File: src/rtl/uart_tx_arbiter.sv
// Round-robin arbiter that lets NUM_REQ byte producers share one UART transmitter.
// Issues a one-cycle start per granted byte, then follows tx_busy until the frame is done.
module uart_tx_arbiter #(
   parameter int NUM_REQ       = 4,
   parameter int GAP_CYCLES    = 0,
   parameter int START_TIMEOUT = 16
) (
   input  logic                       clk,
   input  logic                       rst,
   input  logic [NUM_REQ-1:0]         req_valid,
   input  logic [8*NUM_REQ-1:0]       req_data,
   output logic [NUM_REQ-1:0]         req_ready,
   output logic [7:0]                 tx_data,
   output logic                       tx_start,
   input  logic                       tx_busy,
   output logic [$clog2(NUM_REQ)-1:0] grant_id,
   output logic                       active,
   output logic                       err_timeout,
   output logic [15:0]                sent_count
);

   localparam int ID_W     = $clog2(NUM_REQ);
   localparam int CNT_MAX  = (START_TIMEOUT > GAP_CYCLES) ? START_TIMEOUT : GAP_CYCLES;
   localparam int CNT_W    = $clog2(CNT_MAX + 1);
   localparam int GAP_LAST = (GAP_CYCLES > 0) ? GAP_CYCLES - 1 : 0;

   localparam logic [CNT_W-1:0] TO_END  = CNT_W'(START_TIMEOUT - 1);
   localparam logic [CNT_W-1:0] GAP_END = CNT_W'(GAP_LAST);
   localparam logic [ID_W-1:0]  LAST_ID = ID_W'(NUM_REQ - 1);

   typedef enum logic [2:0] {
      IDLE,
      ISSUE,
      WAIT_BUSY,
      WAIT_DONE,
      GAP
   } state_t;

   // Where a finished (or abandoned) frame goes: straight back to IDLE when no gap is configured.
   localparam state_t AFTER_FRAME = (GAP_CYCLES > 0) ? GAP : IDLE;

   state_t            state_reg, state_next;
   logic [ID_W-1:0]   last_grant_reg, last_grant_next;
   logic [CNT_W-1:0]  cnt_reg, cnt_next;
   logic [7:0]        tx_data_reg, tx_data_next;
   logic              tx_start_reg, tx_start_next;
   logic [ID_W-1:0]   grant_id_reg, grant_id_next;
   logic [15:0]       sent_count_reg, sent_count_next;

   logic [7:0]        req_bytes [NUM_REQ];
   logic              found;
   logic [ID_W-1:0]   winner;
   logic [ID_W-1:0]   scan_idx;

   generate
      for (genvar gi = 0; gi < NUM_REQ; gi++) begin : g_unpack
         assign req_bytes[gi] = req_data[8*gi +: 8];
      end
   endgenerate

   // Search starts one past the last winner, so the most recent winner is checked last.
   always_comb begin
      found    = 1'b0;
      winner   = '0;
      scan_idx = '0;
      for (int i = 1; i <= NUM_REQ; i++) begin
         scan_idx = ID_W'((int'(last_grant_reg) + i) % NUM_REQ);
         if (!found && req_valid[scan_idx]) begin
            found  = 1'b1;
            winner = scan_idx;
         end
      end
   end

   always_comb begin
      state_next      = state_reg;
      last_grant_next = last_grant_reg;
      cnt_next        = cnt_reg;
      tx_data_next    = tx_data_reg;
      tx_start_next   = 1'b0;
      grant_id_next   = grant_id_reg;
      sent_count_next = sent_count_reg;
      req_ready       = '0;
      err_timeout     = 1'b0;

      unique case (state_reg)
         IDLE: begin
            if (found && !rst) begin
               req_ready[winner] = 1'b1;
               tx_data_next      = req_bytes[winner];
               grant_id_next     = winner;
               last_grant_next   = winner;
               tx_start_next     = 1'b1;
               state_next        = ISSUE;
            end
         end
         ISSUE: begin
            cnt_next   = '0;
            state_next = WAIT_BUSY;
         end
         WAIT_BUSY: begin
            if (tx_busy) begin
               state_next = WAIT_DONE;
            end else if (cnt_reg == TO_END) begin
               err_timeout = 1'b1;
               cnt_next    = '0;
               state_next  = AFTER_FRAME;
            end else begin
               cnt_next = cnt_reg + 1'b1;
            end
         end
         WAIT_DONE: begin
            if (!tx_busy) begin
               sent_count_next = sent_count_reg + 16'd1;
               cnt_next        = '0;
               state_next      = AFTER_FRAME;
            end
         end
         GAP: begin
            // tx_busy is deliberately not looked at here.
            if (cnt_reg == GAP_END) begin
               state_next = IDLE;
            end else begin
               cnt_next = cnt_reg + 1'b1;
            end
         end
         default: state_next = IDLE;
      endcase
   end

   always_ff @(posedge clk) begin
      if (rst) begin
         state_reg      <= IDLE;
         last_grant_reg <= LAST_ID;
         cnt_reg        <= '0;
         tx_data_reg    <= 8'h00;
         tx_start_reg   <= 1'b0;
         grant_id_reg   <= '0;
         sent_count_reg <= 16'd0;
      end else begin
         state_reg      <= state_next;
         last_grant_reg <= last_grant_next;
         cnt_reg        <= cnt_next;
         tx_data_reg    <= tx_data_next;
         tx_start_reg   <= tx_start_next;
         grant_id_reg   <= grant_id_next;
         sent_count_reg <= sent_count_next;
      end
   end

   assign tx_data    = tx_data_reg;
   assign tx_start   = tx_start_reg;
   assign grant_id   = grant_id_reg;
   assign sent_count = sent_count_reg;
   assign active     = (state_reg != IDLE);

endmodule

File: config.mk
export PLATFORM = asap7
export DESIGN_NAME = uart_tx_arbiter
export DESIGN_NICKNAME = d
export VERILOG_FILES = /design/src/rtl/uart_tx_arbiter.sv
export SDC_FILE = /design/constraint.sdc
export NUM_CORES = 1
export LEC_CHECK = 0
export BUFFER_PORTS_ARGS = -buffer_cell BUFx2_ASAP7_75t_R
export CAP_MARGIN = 20
export CORE_ASPECT_RATIO = 0.6
export CORE_UTILIZATION = 47
export CORNER = TC
export DETAILED_ROUTE_END_ITERATION = 10
export GPL_ROUTABILITY_DRIVEN = 0
export PLACE_DENSITY = 0.75
export SYNTH_ARGS = -nofsm -noshare
export SYNTH_HDL_FRONTEND = slang
export SYNTH_SLANG_ARGS = --single-unit
File: constraint.sdc
# times in ps, capacitances in fF
create_clock -name clk -period 320 [get_ports clk]
set_clock_uncertainty 15 [all_clocks]
set_input_delay 64 -clock clk [delete_from_list [all_inputs] [get_ports clk]]
set_output_delay 64 -clock clk [all_outputs]
set_load 10 [all_outputs]
==> results of run 1 <==
-- power by group --
| group | internal (W) | switching, W | leakage, nW |
|---|---|---|---|
| logic | 0.0000671 | 0.0000858 | 34.8 |
| registers | 0.000147 | 0.00000562 | 8.01 |
| clock network | 0.0000555 | 0.0000443 | 1.26 |
| total | 0.000270 | 0.000136 | 44.1 |
-- synth_stat cells (all sizes together) --
cell type / instances / area (sq um)
AOI21: 3 / 0.3499
AND5: 8 / 0.9331
NOR2: 5 / 0.4374
OR4: 5 / 0.5103
XNOR2: 4 / 0.6561
AO221: 1 / 0.1458
AO211: 1 / 0.2333
OAI21: 4 / 0.4666
AO21: 16 / 1.400
AND4: 1 / 0.1021
OR5: 2 / 0.2333
OR3: 9 / 0.7873
AOI22: 2 / 0.2916
OR2: 3 / 0.2624
AND2: 13 / 1.137
DFFHQN: 36 / 10.50
AO32: 7 / 0.8165
OA21: 7 / 0.7144
INV: 43 / 1.881
OA211: 4 / 0.4666
NAND2: 12 / 1.050
AO22: 1 / 0.1312
OA31: 7 / 1.531
AND3: 33 / 2.887
BUF: 10 / 0.7290
-- path summary, 6_finish.rpt --
kind / startpoint / to / slack [ps] / depth (start not counted)
worst max register to register: state_reg[0]$_SDFFE_PP0P_ / sent_count[15]$_SDFFE_PP0P_ / -18 / 7
worst min register to register: last_grant_reg[1]$_SDFFE_PP1P_ / last_grant_reg[1]$_SDFFE_PP1P_ / 51 / 1
worst min-delay path: req_data[1] / tx_data[1]$_SDFFE_PP0P_ / 29 / 3
worst max-delay path: state_reg[1]$_SDFFE_PP0P_ / req_ready[1] / -34 / 8
-- repair_timing --
action	CTS	global route
hold endpoints to repair	0	0
setup buffers	5	5
resized for setup	27	2
pin swaps	6	3
endpoints found under the setup margin	8	8
-- cell type report --
cell class / instances / area (sq um) / area share [%]
Clock buffer: 8 / 0.9914 / 2.393
Inverter: 43 / 1.895 / 4.574
Multi-Input combinational cell: 148 / 16.32 / 39.37
Sequential cell: 36 / 10.51 / 25.37
Tap cell: 44 / 1.283 / 3.096
Timing Repair Buffer: 117 / 10.44 / 25.19
-- kinds of logic (layout without fill, tap and decap cells) --
logic type / after synthesis / in the layout
xor+xnor: 4 / 4
simple gates: 91 / 91
flops: 36 / 36
buf+inv: 53 / 168
compound gates: 53 / 53
-- layer usage --
metal | track usage (%) | vias up
M2 | 20.07 | 1295
M1 | - | 1051
M3 | 13.46 | 162
M4 | 3.287 | 50
M5 | 3.688 | 0
M6 | 0 | 0
M7 | 0 | -
-- stage by stage --
step,TNS [ps],setup slack (ps),hold slack (ps)
final,-185.9,-33.74,29.46
after global routing,-287.5,-44.27,24.74
after CTS,-192.3,-36.32,27.97
after detailed placement,-210.0,-29.59,50.72
after global placement,-177.8,-27.95,49.84
after floorplan,-149.6,-42.28,46.61
-- tightest hold or removal path, stage by stage --
cell and delay (ps):
BUFx2 15, AND3x1 14, OA31x2 22
==> impl_metrics.toml, run 1 <==
[floorplan]
die_w_um = 12.08
rows = 22
die-area_sq_um = 97.20
fp.dieH_um = 8.047
coreArea_sq_um = 59.66
start_util_pct = 48.02
io_pins = 72

[clocking]
htreeDepth = 2
cts_tree = "done"
clk_pin_slew_ps = 36
cts_buffers = 5
cts_buffer_depth = 2
cts-root-buf = "BUFx2"
hold_buffers = 0
cts.sink_count = 36
clk_latency_ps = 53

[final_layout]
antennaDiodeCount = 0
final_common_cell = "BUFx2"
nNetsFinal = 390
stdcell_count = 396
synthToLayoutAreaGrowth_pct = 44.63
fillers = 335
largest_register_ffs = 16
final_cell_mix = "BUFx2 (72), INVx1 (42), BUFx3 (41)"
drive_above_1_share_pct = 48.58
design_area_sq_um = 41.44
utilization_pct = 69.45

[route]
ant_nets = 0
vias = 2558
dr.pass1.iters = 4
drtIter0Drc = 57
wl_per_cell_um = 1.672
wl_m4_um = 73
viasPerCell = 6.460
wl_um = 662
drc = 0
wl_m3_um = 267
top_layer_used = "M5"
wl_m2_um = 278

[setup_path]
slowest_stage = "DFFHQNx2"
worstPathRequired_ps = 241
crit_chain = "BUFx6f > NAND2x2 > OR3x2 > INVx2 > BUFx6f > AND2x4 > AND2x4 > BUFx12f"
cpLargestDelayFamily = "simple AND/OR/NAND/NOR gates"
critPathArrivalTime_ps = 275
cp-end-kind = "primary output"
worstSetupPathType = "register to primary output"
cp.buffers_inverters = 4
cp_max_fo = 3
crit_path_start_kind = "register"
critPathMaxStageDelay_ps = 65

[timing]
rsz0062_at_grt = "true"
setup_viol = 9
fin_crit_sh_pct = 110.5
max_slew_margin_pct = 83.65
worstMarginPinSlew_ps = 52.31
fin_crit_ps = 353.7
hold_violations = 0
max_freq_mhz = 2827
fin_ws_ps = -33.74
finalMaxSlewViolations = 0

[power_and_ir_drop]
vdd_drop_max_uv = 5768
powerDensity_mw_per_mm2 = 9791
power_w = 0.0004057
p_leak_nw = 44.10

[synthesis]
synth_xor_area_share_pct = 2.290
synth-simple-area-share_pct = 29.11
synth_comb_area_leader = "simple AND/OR/NAND/NOR gates"
yosys_warnings = 1
avgSynthCellArea_sq_um = 0.1209
synthAdderAreaFrac_pct = 0
syn_area_sq_um = 28.65
synth_cells = 237
synth-seq-area-share_pct = 36.64
synth_nets = 276
synth-compound-area-share_pct = 22.85
synth-seq-cells = 36
synth_cell_types = 26

[global_routing]
grt_max_degree = 20
first_global_vias = 2372
grt_overflow = 0
grt_pass1_wl_um = 1051
grtUsageTotal_pct = 8.185

[run_status]
status = "complete, but fails checks"
violations = "negative setup slack"

[placed_design]
placed_cell_area_sq_um = 38.24
numPortBuffers = 71
dp_cells = 379
hpwl_um = 523.9

[min_path]
min_path_type = "primary input to register"

[job]
max_cap_violations = 0
Note: power is estimated with default switching activity, not from simulation.
==> run 2, diff against run 1 <==
Settings changed: CORE_UTILIZATION 47 to 48, CTS_BUF_LIST from default to BUFx8_ASAP7_75t_R, GPL_ROUTABILITY_DRIVEN 0 to default, PLACE_DENSITY 0.75 to 0.86.
==> impl_metrics.toml, run 2 (synthesized netlist as in run 1, its figures left out) <==
[run_status]
status = "complete, but fails checks"
violations = "negative setup slack"

[clocking]
clk_latency_ps = 47
clk_pin_slew_ps = 15
cts.sink_count = 36
htreeDepth = 2
cts_buffers = 5
cts_tree = "done"
hold_buffers = 0
cts_buffer_depth = 2
cts-root-buf = "BUFx8"

[timing]
hold_violations = 0
fin_crit_sh_pct = 108.5
worstMarginPinSlew_ps = 54.03
fin_ws_ps = -27.36
rsz0062_at_grt = "true"
fin_crit_ps = 347.4
max_slew_margin_pct = 83.12
setup_viol = 8
max_freq_mhz = 2879
finalMaxSlewViolations = 0

[setup_path]
cp.buffers_inverters = 4
crit_path_start_kind = "register"
cp_common_cell = "AND2x4"
critPathArrivalTime_ps = 268
crit_chain = "BUFx3 > NAND2x2 > OR3x2 > INVx2 > BUFx6f > AND2x4 > AND2x4 > BUFx12f"
worstSetupPathDepth = 8
worstPathRequired_ps = 241
worstSetupPathType = "register to primary output"
slowest_stage = "DFFHQNx1"
cp_max_fo = 4
ff2ff_path_depth = 7
cpLargestDelayFamily = "simple AND/OR/NAND/NOR gates"
cp-end-kind = "primary output"
critPathMaxStageDelay_ps = 56

[global_routing]
grt_overflow = 0
grt_max_degree = 18
first_global_vias = 2466
grt_pass1_wl_um = 1137
grtUsageTotal_pct = 9.105

[final_layout]
largest_register_ffs = 16
design_area_sq_um = 41.52
antennaDiodeCount = 0
nNetsFinal = 393
drive_above_1_share_pct = 48.45
synthToLayoutAreaGrowth_pct = 44.93
stdcell_count = 397
final-seq-area_sq_um = 10.51
final_cell_mix = "BUFx2 (66), INVx1 (43), BUFx3 (43)"
utilization_pct = 73.71
multi_input_area_sq_um = 16.20
final_common_cell = "BUFx2"
fillers = 288

[placed_design]
numPortBuffers = 71
pre_cts_ws_ps = -25.90
dp_cells = 380
gp_congestion = 0.5462
hpwl_um = 555.5
placed_cell_area_sq_um = 38.56

[floorplan]
die_w_um = 11.97
io_pins = 72
coreArea_sq_um = 56.34
fp.dieH_um = 7.984
start_util_pct = 50.85
rows = 21
die-area_sq_um = 95.59

[power_and_ir_drop]
power_w = 0.0004137
powerDensity_mw_per_mm2 = 9964
p_switching_w = 0.0001399
p_seq_share_pct = 37.4
internal-power_w = 0.0002738
p_comb_share_pct = 37.6
swShare_pct = 33.82
p_leak_nw = 44.22
clkPwrFrac_pct = 25.0
vdd_drop_max_uv = 4881

[route]
wl_m3_um = 284
drtIter0Drc = 33
dr.pass1.iters = 3
wl_per_cell_um = 1.786
wl_m2_um = 297
ant_nets = 0
wl_m4_um = 82
vias = 2638
viasPerCell = 6.645
drc = 0
wl_um = 709

[min_path]
min_path_cells = 3
min_path_type = "primary input to register"

[job]
max_cap_violations = 0
-- run 2: metal layers --
| layer | global-route usage (%) | vias up | share of wire (%) |
|---|---|---|---|
| M5 | 4.196 | 0 | 6.2 |
| M1 | - | 1057 | - |
| M7 | 0 | - | 0 |
| M2 | 22.58 | 1330 | 42 |
| M4 | 2.739 | 47 | 12 |
| M6 | 0 | 0 | 0 |
| M3 | 15.39 | 204 | 40 |
-- run 2: power groups by stage --
stage	sequential [W]	clock (W)	combinational (W)
5_1_grt	0.000155	0.000108	0.000161
4_1_cts	0.000155	0.000104	0.000154
3_3_place_gp	0.000159	0	0.000142
6_report	0.000155	0.000103	0.000156
3_5_place_dp	0.000159	0	0.000143
2_1_floorplan	0.000160	0	0.000101
-- run 2: stage by stage --
stage | hold WS (ps) | TNS (ps)
CTS | 39.56 | -127.6
global placement | 50.14 | -152.2
floorplan | 46.61 | -149.6
detailed placement | 50.63 | -190.5
finish | 39.92 | -143.4
global route | 38.46 | -201.6
-- run 2: what timing repair did --
action                                  in CTS  in global routing
setup buffers                                5                  6
pin swaps                                    4                  3
resized for setup                           24                  2
endpoints found under the setup margin       6                 17
-- run 2: worst paths after layout --
check                                                    start                             end  slack (ps)
worst max-delay path                 state_reg[0]$_SDFFE_PP0P_                    req_ready[0]         -27
worst min-delay path                               req_data[2]         tx_data[2]$_SDFFE_PP0P_          40
worst max register to register       state_reg[0]$_SDFFE_PP0P_     sent_count[15]$_SDFFE_PP0P_         -17
worst min register to register  last_grant_reg[1]$_SDFFE_PP1P_  last_grant_reg[1]$_SDFFE_PP1P_          53
-- run 2: worst min-delay path, stage by stage --
cell    delay, ps
BUFx2          15
AND3x1         14
OA31x2         22
-- run 2: final cells by class --
type,count,share of cell area [%]
sequential,36,25.32
clock buffer,5,2.107
tap,42,2.949
timing repair buffer,120,25.63
inverter,43,4.565
multi-input combinational,148,39.01
clock inverter,3,0.4213
==> run 3, diff against run 2 <==
Settings changed: BUFFER_PORTS_ARGS -buffer_cell BUFx2_ASAP7_75t_R to -buffer_cell BUFx4_ASAP7_75t_R, CORE_UTILIZATION 48 to 33, PLACE_DENSITY 0.86 to 0.66.
==> impl_metrics.toml, run 3 (synthesized netlist as in run 1, its figures left out) <==
[global_routing]
grt_pass1_wl_um = 1146
grt_max_degree = 20
grt_overflow = 0
first_global_vias = 2420
grtUsageTotal_pct = 6.903

[power_and_ir_drop]
powerDensity_mw_per_mm2 = 9797
p_leak_nw = 48.34
vdd_drop_max_uv = 2398

[setup_path]
worstSetupPathType = "register to primary output"
cp_max_fo = 4
critPathMaxStageDelay_ps = 60
ff2ff_setup_slack_ps = -18
cp-end-kind = "primary output"
crit_chain = "BUFx6f > NAND2x2 > OR3x2 > INVx2 > BUFx6f > AND2x4 > AND2x4 > BUFx12f"
worstPathRequired_ps = 241
critPathArrivalTime_ps = 266
crit_path_start_kind = "register"
slowest_stage = "DFFHQNx2"
ff2ff_path_depth = 7

[run_status]
status = "complete, but fails checks"
violations = "negative setup slack"

[final_layout]
nNetsFinal = 393
antennaDiodeCount = 0
final_common_cell = "BUFx4"
final_cell_mix = "BUFx4 (66), BUFx3 (47), INVx1 (42)"
synthToLayoutAreaGrowth_pct = 53.08
largest_register_ffs = 16
drive_above_1_share_pct = 49.01

[placed_design]
pre_cts_ws_ps = -52.07
hpwl_um = 572
gp_congestion = 0.5540
numPortBuffers = 71

[timing]
fin_crit_sh_pct = 107.8
max_freq_mhz = 2899
worstMarginPinSlew_ps = 65.33
rsz0062_at_grt = "true"
finalMaxSlewViolations = 0
fin_crit_ps = 345.0
hold_violations = 0
setup_viol = 8
fin_ws_ps = -24.95
hold_slack_ps = 47.49
setup_tns_ps = -125.1
max_slew_margin_pct = 79.58

[route]
wl_um = 721
drc = 0
drtIter0Drc = 42
dr.pass1.iters = 3
vias = 2616
ant_nets = 0
viasPerCell = 6.428
wl_per_cell_um = 1.771

[floorplan]
start_util_pct = 34.04
rows = 26
die-area_sq_um = 129.3
coreArea_sq_um = 84.16
io_pins = 72
fp.dieH_um = 9.217
die_w_um = 14.03

[clocking]
htreeDepth = 2
cts_tree = "done"
clk_latency_ps = 48
cts_buffer_depth = 2
clk_pin_slew_ps = 17
cts-root-buf = "BUFx8"
cts_buffers = 5
cts.sink_count = 36

[min_path]
min_path_type = "primary input to register"
min_path_cells = 3

[job]
max_cap_violations = 0
-- run 3: cell types whose count changed in the layout (fill, tap and decap cells not counted), moves of 4 or more --
cell,change
BUFx2,-66
BUFx6f,-4
BUFx3,+4
BUFx4,+66
-- run 3: routing by layer --
metal / global-route usage, % / vias to the layer above / wire, um
M1: - / 1057 / -
M3: 11.46 / 173 / 290
M5: 2.592 / 0 / 33
M4: 3.033 / 38 / 86
M7: 0 / - / 0
M2: 16.90 / 1348 / 311
M6: 0 / 0 / 0
-- run 3: per-stage QoR --
step / total power, W / cell area [sq um] / util (%) / std cells
after floorplan: 0.0002608 / 29.45 / - / 237
after global placement: 0.0003103 / 40.52 / 48.15 / 388
after detailed placement: 0.0003109 / 40.52 / 48.15 / 388
after CTS: 0.0004321 / 43.92 / 52.18 / 407
after global routing: 0.0004412 / 43.86 / 52.11 / 407
final: 0.0004296 / 43.86 / 52.11 / 407
-- run 3: path summary, 6_finish.rpt --
check	from	to
setup / recovery	state_reg[1]$_SDFFE_PP0P_	req_ready[0]
hold / removal	req_data[4]	tx_data[4]$_SDFFE_PP0P_
setup reg to reg	state_reg[0]$_SDFFE_PP0P_	sent_count[15]$_SDFFE_PP0P_
hold reg to reg	grant_id[1]$_SDFFE_PP0P_	grant_id[1]$_SDFFE_PP0P_
-- run 3: what timing repair did --
action / 4_1_cts / 5_1_grt
cloned: 0 / 0
pin swaps: 5 / 6
gates resized for setup: 22 / 0
hold buffers: 0 / 0
setup buffers: 11 / 2
endpoints found under the setup margin: 7 / 15
-- run 3: cell type report --
type                            instances  area, sq um
Fill cell                             426        40.30
Multi-Input combinational cell        148        16.26
Timing Repair Buffer                  120        12.33
Sequential cell                        36        10.51
Inverter                               43        1.895
Tap cell                               52        1.516
Clock buffer                            5       0.8748
Clock inverter                          3       0.4666
-- run 3: critical path, delay by kind of cell, from the launching register on --
| family | cells | cell delay [ps] |
|---|---|---|
| buffers and inverters | 4 | 69 |
| flip-flops | 1 | 60 |
| AND/OR/NAND/NOR | 4 | 85 |
-- run 3: power breakdown --
part	switching (W)	internal [W]
Sequential	0.00000500	0.000149
Combinational	0.0000872	0.0000775
Clock	0.0000532	0.0000578
